--- config.mk ---
export PLATFORM = asap7
export DESIGN_NAME = vga_tx_engine
export DESIGN_NICKNAME = d
export VERILOG_FILES = /design/src/rtl/vga_tx_engine.sv
export SDC_FILE = /design/constraint.sdc
export NUM_CORES = 1
export LEC_CHECK = 0
export ABC_AREA = 1
export BUFFER_PORTS_ARGS = -buffer_cell BUFx2_ASAP7_75t_R
export CAP_MARGIN = 20
export CORE_MARGIN = 0.75
export CORE_UTILIZATION = 45
export CORNER = TC
export DETAILED_ROUTE_END_ITERATION = 6
export GPL_ROUTABILITY_DRIVEN = 0
export PLACE_DENSITY = 0.68
export RECOVER_POWER = 50
export SLEW_MARGIN = 20
export SYNTH_ARGS = -nofsm -noshare
export SYNTH_HDL_FRONTEND = slang
export SYNTH_SLANG_ARGS = --single-unit
--- constraint.sdc ---
# times in ps, capacitances in fF
create_clock -name CLK -period 660 [get_ports CLK]
set_input_delay 99 -clock CLK [delete_from_list [all_inputs] [get_ports CLK]]
set_output_delay 99 -clock CLK [all_outputs]
set_load 2 [all_outputs]
--- src/rtl/vga_tx_engine.sv ---
// vga_tx_engine: programmable VGA timing generator with line-buffer readout,
// integer pixel/line replication, ping-pong bank select and test patterns.
// Pipeline: stage 0 counters/address, stage 1 RAM data, stage 2 registered RGB.
module vga_tx_engine #(
   parameter int unsigned H_VISIBLE = 1024,
   parameter int unsigned H_FP      = 24,
   parameter int unsigned H_SYNC    = 136,
   parameter int unsigned H_BP      = 160,
   parameter int unsigned V_VISIBLE = 768,
   parameter int unsigned V_FP      = 3,
   parameter int unsigned V_SYNC    = 6,
   parameter int unsigned V_BP      = 29,
   parameter int unsigned HS_POL    = 0,
   parameter int unsigned VS_POL    = 0,
   parameter int unsigned PIX_REP   = 2,
   parameter int unsigned LINE_REP  = 2,
   parameter int unsigned ADDR_W    = 14,
   parameter int unsigned DATA_W    = 8
) (
   input  logic              CLK,
   input  logic              RESET,
   input  logic              ENABLE,
   input  logic [1:0]        MODE,
   input  logic              SYNC_EN,
   output logic [ADDR_W-1:0] BRAM_ADDR,
   input  logic [DATA_W-1:0] BRAM_DOUT,
   output logic [DATA_W-1:0] VGA_R,
   output logic [DATA_W-1:0] VGA_G,
   output logic [DATA_W-1:0] VGA_B,
   output logic              VGA_HS,
   output logic              VGA_VS,
   output logic              VGA_VISIBLE,
   output logic              VGA_SYNC
);

   localparam int unsigned H_TOTAL = H_VISIBLE + H_FP + H_SYNC + H_BP;
   localparam int unsigned V_TOTAL = V_VISIBLE + V_FP + V_SYNC + V_BP;
   localparam int unsigned HW      = (H_TOTAL > 1) ? $clog2(H_TOTAL) : 1;
   localparam int unsigned VW      = (V_TOTAL > 1) ? $clog2(V_TOTAL) : 1;
   localparam int unsigned HW1     = HW + 1;
   localparam int unsigned VW1     = VW + 1;
   localparam int unsigned XW      = ADDR_W - 1;
   localparam int unsigned PRW     = (PIX_REP > 1) ? $clog2(PIX_REP) : 1;
   localparam int unsigned LRW     = (LINE_REP > 1) ? $clog2(LINE_REP) : 1;
   localparam int unsigned BAR_W   = (H_VISIBLE / 8 > 0) ? H_VISIBLE / 8 : 1;
   localparam int unsigned BSW     = (BAR_W > 1) ? $clog2(BAR_W) : 1;

   localparam logic [HW-1:0]  H_LAST    = HW'(H_TOTAL - 1);
   localparam logic [VW-1:0]  V_LAST    = VW'(V_TOTAL - 1);
   localparam logic [HW1-1:0] H_VIS_END = HW1'(H_VISIBLE);
   localparam logic [HW1-1:0] HS_START  = HW1'(H_VISIBLE + H_FP);
   localparam logic [HW1-1:0] HS_STOP   = HW1'(H_VISIBLE + H_FP + H_SYNC);
   localparam logic [VW1-1:0] V_VIS_END = VW1'(V_VISIBLE);
   localparam logic [VW1-1:0] VS_START  = VW1'(V_VISIBLE + V_FP);
   localparam logic [VW1-1:0] VS_STOP   = VW1'(V_VISIBLE + V_FP + V_SYNC);
   localparam logic [PRW-1:0] PR_LAST   = PRW'(PIX_REP - 1);
   localparam logic [LRW-1:0] LR_LAST   = LRW'(LINE_REP - 1);
   localparam logic [BSW-1:0] BS_LAST   = BSW'(BAR_W - 1);
   localparam logic [XW-1:0]  X_MAX     = '1;
   localparam logic           HS_ACT    = (HS_POL != 0);
   localparam logic           VS_ACT    = (VS_POL != 0);

   typedef enum logic [1:0] {
      MODE_BUF   = 2'b00,
      MODE_BARS  = 2'b01,
      MODE_GRID  = 2'b10,
      MODE_BLACK = 2'b11
   } mode_e;

   // stage 0 state
   logic [HW-1:0]     r_h_cnt;
   logic [VW-1:0]     r_v_cnt;
   logic [PRW-1:0]    r_px_rep;
   logic [XW-1:0]     r_src_x;
   logic [LRW-1:0]    r_ln_rep;
   logic [VW-1:0]     r_src_y;
   logic [BSW-1:0]    r_bar_sub;
   logic [2:0]        r_bar;
   mode_e             r_mode;

   // stage 1 state
   logic              r_s1_vis;
   logic              r_s1_hs;
   logic              r_s1_vs;
   logic              r_s1_sync;
   logic              r_s1_grid;
   logic [2:0]        r_s1_bar;
   logic [DATA_W-1:0] r_dout_hold;
   logic              r_use_hold;

   // stage 2 state
   logic [DATA_W-1:0] r_vga_r;
   logic [DATA_W-1:0] r_vga_g;
   logic [DATA_W-1:0] r_vga_b;
   logic              r_s2_vis;
   logic              r_s2_hs;
   logic              r_s2_vs;
   logic              r_s2_sync;

   logic              w_h_last;
   logic              w_v_last;
   logic              w_frame0;
   logic [HW1-1:0]    w_h_ext;
   logic [VW1-1:0]    w_v_ext;
   logic              w_vis;
   logic              w_hs_act;
   logic              w_vs_act;
   logic              w_h_grid;
   logic              w_v_grid;
   logic [DATA_W-1:0] w_pix;
   logic [DATA_W-1:0] w_r;
   logic [DATA_W-1:0] w_g;
   logic [DATA_W-1:0] w_b;

   assign w_h_last = (r_h_cnt == H_LAST);
   assign w_v_last = (r_v_cnt == V_LAST);
   assign w_frame0 = (r_h_cnt == '0) && (r_v_cnt == '0);
   assign w_h_ext  = {1'b0, r_h_cnt};
   assign w_v_ext  = {1'b0, r_v_cnt};
   assign w_vis    = (w_h_ext < H_VIS_END) && (w_v_ext < V_VIS_END);
   assign w_hs_act = (w_h_ext >= HS_START) && (w_h_ext < HS_STOP);
   assign w_vs_act = (w_v_ext >= VS_START) && (w_v_ext < VS_STOP);

   generate
      if (HW >= 4) begin : g_hgrid
         assign w_h_grid = (r_h_cnt[3:0] == 4'd0);
      end else begin : g_hgrid_narrow
         assign w_h_grid = (r_h_cnt == '0);
      end
      if (VW >= 4) begin : g_vgrid
         assign w_v_grid = (r_v_cnt[3:0] == 4'd0);
      end else begin : g_vgrid_narrow
         assign w_v_grid = (r_v_cnt == '0);
      end
   endgenerate

   // Read from the bank opposite the one being filled by the receive side.
   assign BRAM_ADDR = {~r_src_y[0], r_src_x};

   // Horizontal and vertical raster counters.
   always_ff @(posedge CLK) begin
      if (RESET) begin
         r_h_cnt <= '0;
         r_v_cnt <= '0;
      end else if (ENABLE) begin
         if (w_h_last) begin
            r_h_cnt <= '0;
            r_v_cnt <= w_v_last ? '0 : r_v_cnt + 1'b1;
         end else begin
            r_h_cnt <= r_h_cnt + 1'b1;
         end
      end
   end

   // Pixel and line replication; src_x saturates so it never wraps within a line.
   always_ff @(posedge CLK) begin
      if (RESET) begin
         r_px_rep <= '0;
         r_src_x  <= '0;
         r_ln_rep <= '0;
         r_src_y  <= '0;
      end else if (ENABLE) begin
         if (w_h_last) begin
            r_px_rep <= '0;
            r_src_x  <= '0;
            if (w_v_last) begin
               r_ln_rep <= '0;
               r_src_y  <= '0;
            end else if (r_ln_rep == LR_LAST) begin
               r_ln_rep <= '0;
               r_src_y  <= r_src_y + 1'b1;
            end else begin
               r_ln_rep <= r_ln_rep + 1'b1;
            end
         end else if (r_px_rep == PR_LAST) begin
            r_px_rep <= '0;
            if (r_src_x != X_MAX) begin
               r_src_x <= r_src_x + 1'b1;
            end
         end else begin
            r_px_rep <= r_px_rep + 1'b1;
         end
      end
   end

   // Colour-bar index: steps every H_VISIBLE/8 clocks, restarts each line.
   always_ff @(posedge CLK) begin
      if (RESET) begin
         r_bar_sub <= '0;
         r_bar     <= '0;
      end else if (ENABLE) begin
         if (w_h_last) begin
            r_bar_sub <= '0;
            r_bar     <= '0;
         end else if (r_bar_sub == BS_LAST) begin
            r_bar_sub <= '0;
            if (r_bar != 3'd7) begin
               r_bar <= r_bar + 1'b1;
            end
         end else begin
            r_bar_sub <= r_bar_sub + 1'b1;
         end
      end
   end

   // Pattern mode is latched only at the first pixel of a frame.
   always_ff @(posedge CLK) begin
      if (RESET) begin
         r_mode <= MODE_BUF;
      end else if (ENABLE && w_frame0) begin
         r_mode <= mode_e'(MODE);
      end
   end

   // While stalled the RAM keeps reading the held stage-0 address, so the
   // stage-1 word is captured on the first stalled edge and replayed on resume.
   assign w_pix = r_use_hold ? r_dout_hold : BRAM_DOUT;

   // Stage-2 colour selection.
   always_comb begin
      w_r = '0;
      w_g = '0;
      w_b = '0;
      if (r_s1_vis) begin
         case (r_mode)
            MODE_BUF: begin
               w_r = w_pix;
               w_g = w_pix;
               w_b = w_pix;
            end
            MODE_BARS: begin
               w_r = {DATA_W{r_s1_bar[2]}};
               w_g = {DATA_W{r_s1_bar[1]}};
               w_b = {DATA_W{r_s1_bar[0]}};
            end
            MODE_GRID: begin
               if (r_s1_grid) begin
                  w_r = '1;
                  w_g = '1;
                  w_b = '1;
               end
            end
            default: begin
               w_r = '0;
            end
         endcase
      end
   end

   // Stage 1 and stage 2 pipeline registers plus stall data hold.
   always_ff @(posedge CLK) begin
      if (RESET) begin
         r_s1_vis    <= 1'b0;
         r_s1_hs     <= ~HS_ACT;
         r_s1_vs     <= ~VS_ACT;
         r_s1_sync   <= 1'b0;
         r_s1_grid   <= 1'b0;
         r_s1_bar    <= '0;
         r_dout_hold <= '0;
         r_use_hold  <= 1'b0;
         r_vga_r     <= '0;
         r_vga_g     <= '0;
         r_vga_b     <= '0;
         r_s2_vis    <= 1'b0;
         r_s2_hs     <= ~HS_ACT;
         r_s2_vs     <= ~VS_ACT;
         r_s2_sync   <= 1'b0;
      end else if (ENABLE) begin
         r_s1_vis   <= w_vis;
         r_s1_hs    <= w_hs_act ? HS_ACT : ~HS_ACT;
         r_s1_vs    <= w_vs_act ? VS_ACT : ~VS_ACT;
         r_s1_sync  <= w_frame0 && SYNC_EN;
         r_s1_grid  <= w_h_grid || w_v_grid;
         r_s1_bar   <= r_bar;
         r_use_hold <= 1'b0;
         r_vga_r    <= w_r;
         r_vga_g    <= w_g;
         r_vga_b    <= w_b;
         r_s2_vis   <= r_s1_vis;
         r_s2_hs    <= r_s1_hs;
         r_s2_vs    <= r_s1_vs;
         r_s2_sync  <= r_s1_sync;
      end else if (!r_use_hold) begin
         r_dout_hold <= BRAM_DOUT;
         r_use_hold  <= 1'b1;
      end
   end

   assign VGA_R       = r_vga_r;
   assign VGA_G       = r_vga_g;
   assign VGA_B       = r_vga_b;
   assign VGA_HS      = r_s2_hs;
   assign VGA_VS      = r_s2_vs;
   assign VGA_VISIBLE = r_s2_vis;
   assign VGA_SYNC    = r_s2_sync;

endmodule

* Word level (Yosys, flattened, before mapping)
Index checks and enable logic that the tools add are counted.
Cells by class: add/subtract/negate cells 8, order comparisons 6, eq/ne operators 7, multiplexer cells 27, bitwise gates (word level) 1, reductions and logical operators 21
Operators by type and width (count):
- $pmux 8 s3 | 3
- $mux 8 | 5
- $mux 13 | 3
- $mux 10 | 3
- $lt 11x11->1 const B | 2
- $add 10x1->10 const B | 2
- $lt 10x10->1 const B | 2
- $mux 7 | 2
- $add 13x1->13 const B | 1
- $ne 13x13->1 const B | 1
- $add 11x1->11 const B | 1
- $eq 11x11->1 const B | 1
- $ge 11x11->1 const B | 1
- $logic_not 11->1 | 1
- $mux 11 | 1
- $eq 10x10->1 const B | 1
- $ge 10x10->1 const B | 1
- $logic_not 10->1 | 1
- $reduce_bool 2->1 | 5
- $mux 3 | 3
- $reduce_and 3->1 | 3
- $logic_not 4->1 | 2
- $add 7x1->7 const B | 1
- $eq 7x7->1 const B | 1
- other kinds (11) | 23
Storage, ports and cells: register bits after elaboration 103, bits of input ports 14

* Depth between registers and ports, before layout
Gate-level depths: netlist of the first run.
depth after elaboration 4, mapped depth 10, gate-level depth less buffers 8

* Worst setup path before layout of the first run
No wires, ideal clock.
path type input port to flip-flop, start in RESET, end reg r_vga_b[1], in the netlist VGA_B[1], arrival time 273.2 ps, data required time 638.7 ps, setup slack 365.5 ps, stages 7, buffers on the path 3, path through BUFx2 -> INVx1 -> AND3x1 -> BUFx2 -> BUFx3 -> OAI21x1 -> OAI21x1
RTL lines:
- from (decl) | line 21 | input logic RESET,
- to (signal assigned) | line 278 | r_vga_b <= w_b;
- to (decl) | line 94 | logic [DATA_W-1:0] r_vga_b;

==> results of run 1 <==
per-stage QoR:
stage / util (%) / power, uW / hold WS [ps] / cell area, um^2
after detailed placement: 49.21 / 217.2 / 52.09 / 77.23
after CTS: 50.59 / 329.2 / 49.39 / 79.39
final: 50.41 / 327.3 / 50.78 / 79.11
after global placement: 49.02 / 216.3 / 51.78 / 76.94
after global routing: 50.41 / 336.4 / 46.20 / 79.11
after floorplan: - / 212.8 / 50.16 / 72.48
registers in the layout, summed over array words and instances (netlist names), 7 cells and up:
| register | cells |
|---|---|
| r_h_cnt | 11 |
| VGA_R | 8 |
| VGA_B | 8 |
| r_src_x | 13 |
| r_bar_sub | 7 |
| VGA_G | 8 |
| r_dout_hold | 8 |
| r_v_cnt | 10 |
logic make-up after synthesis:
group	Yosys count
AOI/OAI and AO/OA	144
xor gates and xnor gates	9
DFF	94
and+or+nand+nor	210
buffers and inverters	118
worst max-delay path, cell delays in order:
cell and delay [ps]:
BUFx2 48, NOR2x1 94, INVx1 73, BUFx6f 43
BUFx6f 27, OAI21x1 14
report_power, final:
part           total (uW)  leakage (uW)  internal (uW)  switching (uW)
clock network         118       0.00292           59.6            58.3
registers             178        0.0207            173            5.03
logic                31.3        0.0448           11.4            19.9
cells in the mapped netlist, drive strengths merged:
cell / n / share of area, %
OR2: 4 / 0.48
AND2: 12 / 1.4
NOR3: 7 / 1.7
BUF: 26 / 3.3
AND3: 31 / 3.7
OA211: 2 / 0.32
NAND3: 7 / 1.7
XNOR2: 3 / 0.66
AO211: 1 / 0.32
AO21: 17 / 2.1
DFFHQN: 94 / 38
OAI22: 2 / 0.40
AO22: 13 / 2.4
OAI21: 67 / 11
OR3: 9 / 1.1
AO32: 1 / 0.16
AND4: 2 / 0.28
AOI21: 34 / 5.5
OR4: 2 / 0.28
XOR2: 6 / 1.3
OA21: 2 / 0.28
NAND2: 61 / 7.8
NOR2: 75 / 9.5
AOI22: 4 / 0.80
AOI211: 1 / 0.24
INV: 92 / 5.6
routing by layer:
metal | GRT usage, % | share of wire [%] | vias to the layer above | wire (um)
M7 | 0 | 0 | - | 0
M6 | 0 | 0 | 0 | 0
M5 | 2.988 | 3.8 | 0 | 46
M3 | 16.01 | 49 | 159 | 593
M2 | 17.45 | 41 | 2464 | 490
M4 | 1.853 | 6.0 | 40 | 72
M1 | - | - | 1927 | -
final cells by class:
type | count | area, um^2
clock buffer | 12 | 1.910
clock inverter | 3 | 0.2479
fill | 839 | 77.83
inverter | 92 | 4.053
multi-input combinational | 363 | 38.36
sequential | 94 | 27.41
tap | 92 | 2.683
timing repair buffer | 59 | 4.447
path summary, 6_finish.rpt:
path         startpoint    endpoint  slack (ps)  depth (start not counted)
max reg2reg  r_h_cnt[1]  r_v_cnt[1]         308                          6
min reg2reg    VGA_G[3]    VGA_G[3]          51                          1
min             MODE[0]   r_mode[0]          51                          3
max               RESET    VGA_R[7]         298                          6
==> results.cfg, run 1 <==
[status]
status = completed

[run]
max_cap_viol_count = 0

[routing]
drc = 0
ant_nets = 0
num_vias = 4590
via_per_inst = 6.420
drt-initial-drc-count = 135
totalWireLength_um = 1202
wire_per_inst_um = 1.681
drt_first_pass_iters = 3

[timing]
hold_viol_final = 0
maxSlewHeadroom_pct = 49.38
slew_viol_final = 0
setup_violations = 0
setup_tns_ps = 0
finalCritPeriodShare_pct = 54.89
clock_skew_ps = 5.474
period_minus_slack_ps = 362.3
timing.fmax_mhz = 2760
worstMarginPinSlew_ps = 162.0
rsz0062_at_grt = no
setup_ws_ps = 297.7

[clock_tree]
cts.sinks = 94
postCtsSetupBuffers = 0
holdBufCountCts = 0
cts-root-buf = BUFx4
cts_tree = done
clkTransAtPathRegs_ps = 29
h-tree-depth = 3
insertion_delay_ps = 67
numCtsBuffers = 9
cts_buffer_depth = 2
post_cts_resized = 0

[logic_synthesis]
synth_compound_area_share_pct = 23.19
yosys_warnings = 1
synthXorXnorAreaFrac_pct = 1.992
syn-cell-area_um2 = 72.48
yosysSeqAreaShare_pct = 37.82
synth_comb_area_leader = simple AND/OR/NAND/NOR gates
synth-simple-area-share_pct = 28.08
ys_seq_elements = 94
syn_inst = 575
synth_fp_nets = 589
synth-adder-area-share_pct = 0
syn_area_per_cell_um2 = 0.1260
yosysUniqueCellTypes = 35

[final_layout]
final_common_cell = DFFHQNx1
nets = 633
mostFrequentLayoutCells = DFFHQNx1, INVx1, NOR2x1
fin_cells = 715
num_antenna_cells = 0
areaGrowthSynthToFinish_pct = 9.153
layout-drive-gt1-share_pct = 18.46

[min_path]
hp-class = input port to register

[placement]
portBuffers = 55
pre_cts_slack_ps = 230.8
dp.cells = 700
dpl.hpwl_um = 923.7

[power_and_ir_drop]
power_density_nw_per_um2 = 4138
p_leak_uw = 0.06838
max-vdd-ir-drop_uv = 1228

[floorplan]
fp-row-count = 46
coreArea_um2 = 156.9
initial_core_util_pct = 46.18
dieHeight_um = 14.19
io_pins = 56
die_area_um2 = 201.4
die_w_um = 14.19

[setup_path]
startpoint_type = input port
cp.arrival_ps = 413
worstPathRequired_ps = 710
crit_path_end_kind = register
cp_max_fo = 21
critical_path_class = input port to register

[global_routing]
grt_overflow = 0
grt_max_degree = 26
grt_pass1_vias = 4524
grtUsageTotal_pct = 7.868
grt_pass1_wl_um = 2049
No activity file was read; power rests on OpenSTA's default activity.
==> inputs of run 2 (changes only) <==
==> constraint.sdc (replaced) <==
# times in ps, capacitances in fF
create_clock -name CLK -period 335 [get_ports CLK]
set_input_delay 50.25 -clock CLK [delete_from_list [all_inputs] [get_ports CLK]]
set_output_delay 50.25 -clock CLK [all_outputs]
set_load 2 [all_outputs]
==> run 2 against run 1 <==
Die area did not move. Highest routed layer unchanged. Total power increased by 100%. Design area increased by 1.6%. First-iteration DRC count shrank 30%.
==> results.cfg, run 2 (same netlist as run 1, synthesis figures left out) <==
[status]
status = completed

[clock_tree]
cts-root-buf = BUFx4
insertion_delay_ps = 68
clkTransAtPathRegs_ps = 30
numCtsBuffers = 9
cts.sinks = 94
cts_buffer_depth = 2
h-tree-depth = 3
post_cts_resized = 0
cts_tree = done

[timing]
finalCritPeriodShare_pct = 89.37
hold_viol_final = 0
timing.fmax_mhz = 3340
worstMarginPinSlew_ps = 165.7
clock_skew_ps = 5.328
rsz0062_at_grt = no
slew_viol_final = 0
maxSlewHeadroom_pct = 48.20
setup_violations = 0
period_minus_slack_ps = 299.4
fin_hold_ws_ps = 15.11
setup_tns_ps = 0

[power_and_ir_drop]
power_density_nw_per_um2 = 8183
total_power_uw = 657.9
p_leak_uw = 0.06980
max-vdd-ir-drop_uv = 2259

[final_layout]
fin_util_pct = 51.23
num_antenna_cells = 0
design_area_um2 = 80.39
layout-drive-gt1-share_pct = 20.03
final_common_cell = DFFHQNx1
largest-register = r_src_x
largest_reg_flops = 13
mostFrequentLayoutCells = DFFHQNx1, INVx1, NOR2x1
areaGrowthSynthToFinish_pct = 10.92
reg.largest.list = r_src_x x13, r_h_cnt x11, r_v_cnt x10
nets = 643

[floorplan]
io_pins = 56
die_w_um = 14.19
fp-row-count = 46
dieHeight_um = 14.19
coreArea_um2 = 156.9
initial_core_util_pct = 46.18
die_area_um2 = 201.4

[global_routing]
grtUsageTotal_pct = 7.828
grt_pass1_vias = 4438
grt_overflow = 0
grt_max_degree = 26
grt_pass1_wl_um = 2004

[routing]
totalWireLength_um = 1203
drc = 0
wire_per_inst_um = 1.657
num_vias = 4674
drt_first_pass_iters = 4
ant_nets = 0
m4WireLength_um = 79
dr_wl_m3_um = 589
wl_m2_um = 492
drt-initial-drc-count = 95
via_per_inst = 6.438

[min_path]
hp-class = input port to register

[setup_path]
cpPeakStageDelay_ps = 76
cp.arrival_ps = 363
worstPathRequired_ps = 399
crit_path_frequent_cell = NOR2x1
critical_path_class = register to register
startpoint_type = register
slowest_stage = DFFHQNx1
crit_path_end_kind = register
crit_chain = NOR2x1 > NAND3x2 > NOR2x1 > NAND2x2 > NOR2x1 > OAI21x1 > NOR2x1
cp_max_fo = 7

[placement]
dpl.hpwl_um = 936.7
place_area_um2 = 77.78
portBuffers = 55

[run]
max_cap_viol_count = 0
run 2: cell count changes in the layout (fill, tap and decap cells not counted), sizes merged:
| cell | change |
|---|---|
| BUF | +9 |
| CKINVDC | +1 |
| INV | +1 |
run 2: path summary, 6_finish.rpt:
check / startpoint / end / slack [ps] / cells after the start
setup / recovery: r_h_cnt[1] / r_v_cnt[3] / 36 / 7
hold / removal: RESET / r_v_cnt[4] / 15 / 2
setup reg to reg: r_h_cnt[1] / r_v_cnt[3] / 36 / 7
hold reg to reg: VGA_G[7] / VGA_G[7] / 51 / 1
run 2: metrics by stage:
stage	instances	setup slack [ps]
2_1_floorplan	575	65.01
3_3_place_gp	707	47.03
3_5_place_dp	707	45.54
4_1_cts	724	45.69
5_1_grt	726	22.15
6_report	726	35.62
run 2: timing repair:
item,CTS,global route
hold buffers,1,2
setup endpoints to repair,0,0
endpoints found under the hold margin,1,2
setup buffers,0,0
run 2: worst max-delay path, delay by kind of cell, from the launching register on:
| family | cells | cell delay [ps] |
|---|---|---|
| DFF | 1 | 76 |
| AOI/OAI and AO/OA | 1 | 20 |
| and+or+nand+nor | 6 | 197 |
run 2: cell type report:
class                           count  area, um^2
Clock buffer                       11       1.793
Clock inverter                      5      0.7290
Fill cell                         807       76.55
Inverter                           92       4.024
Multi-Input combinational cell    363       38.55
Sequential cell                    94       27.41
Tap cell                           92       2.683
Timing Repair Buffer               69       5.205
run 2: routing by layer:
| layer | global-route usage (%) | vias up | share of wire (%) |
|---|---|---|---|
| M3 | 15.96 | 169 | 49 |
| M4 | 1.933 | 44 | 6.6 |
| M6 | 0 | 0 | 0 |
| M1 | - | 1947 | - |
| M5 | 2.882 | 0 | 3.5 |
| M7 | 0 | - | 0 |
| M2 | 17.34 | 2514 | 41 |
run 2: report_power, final:
group / switching, uW / internal (uW) / leakage (uW)
Sequential: 10.1 / 341 / 0.0207
Clock: 127 / 117 / 0.00316
Combinational: 39.5 / 23.5 / 0.0459
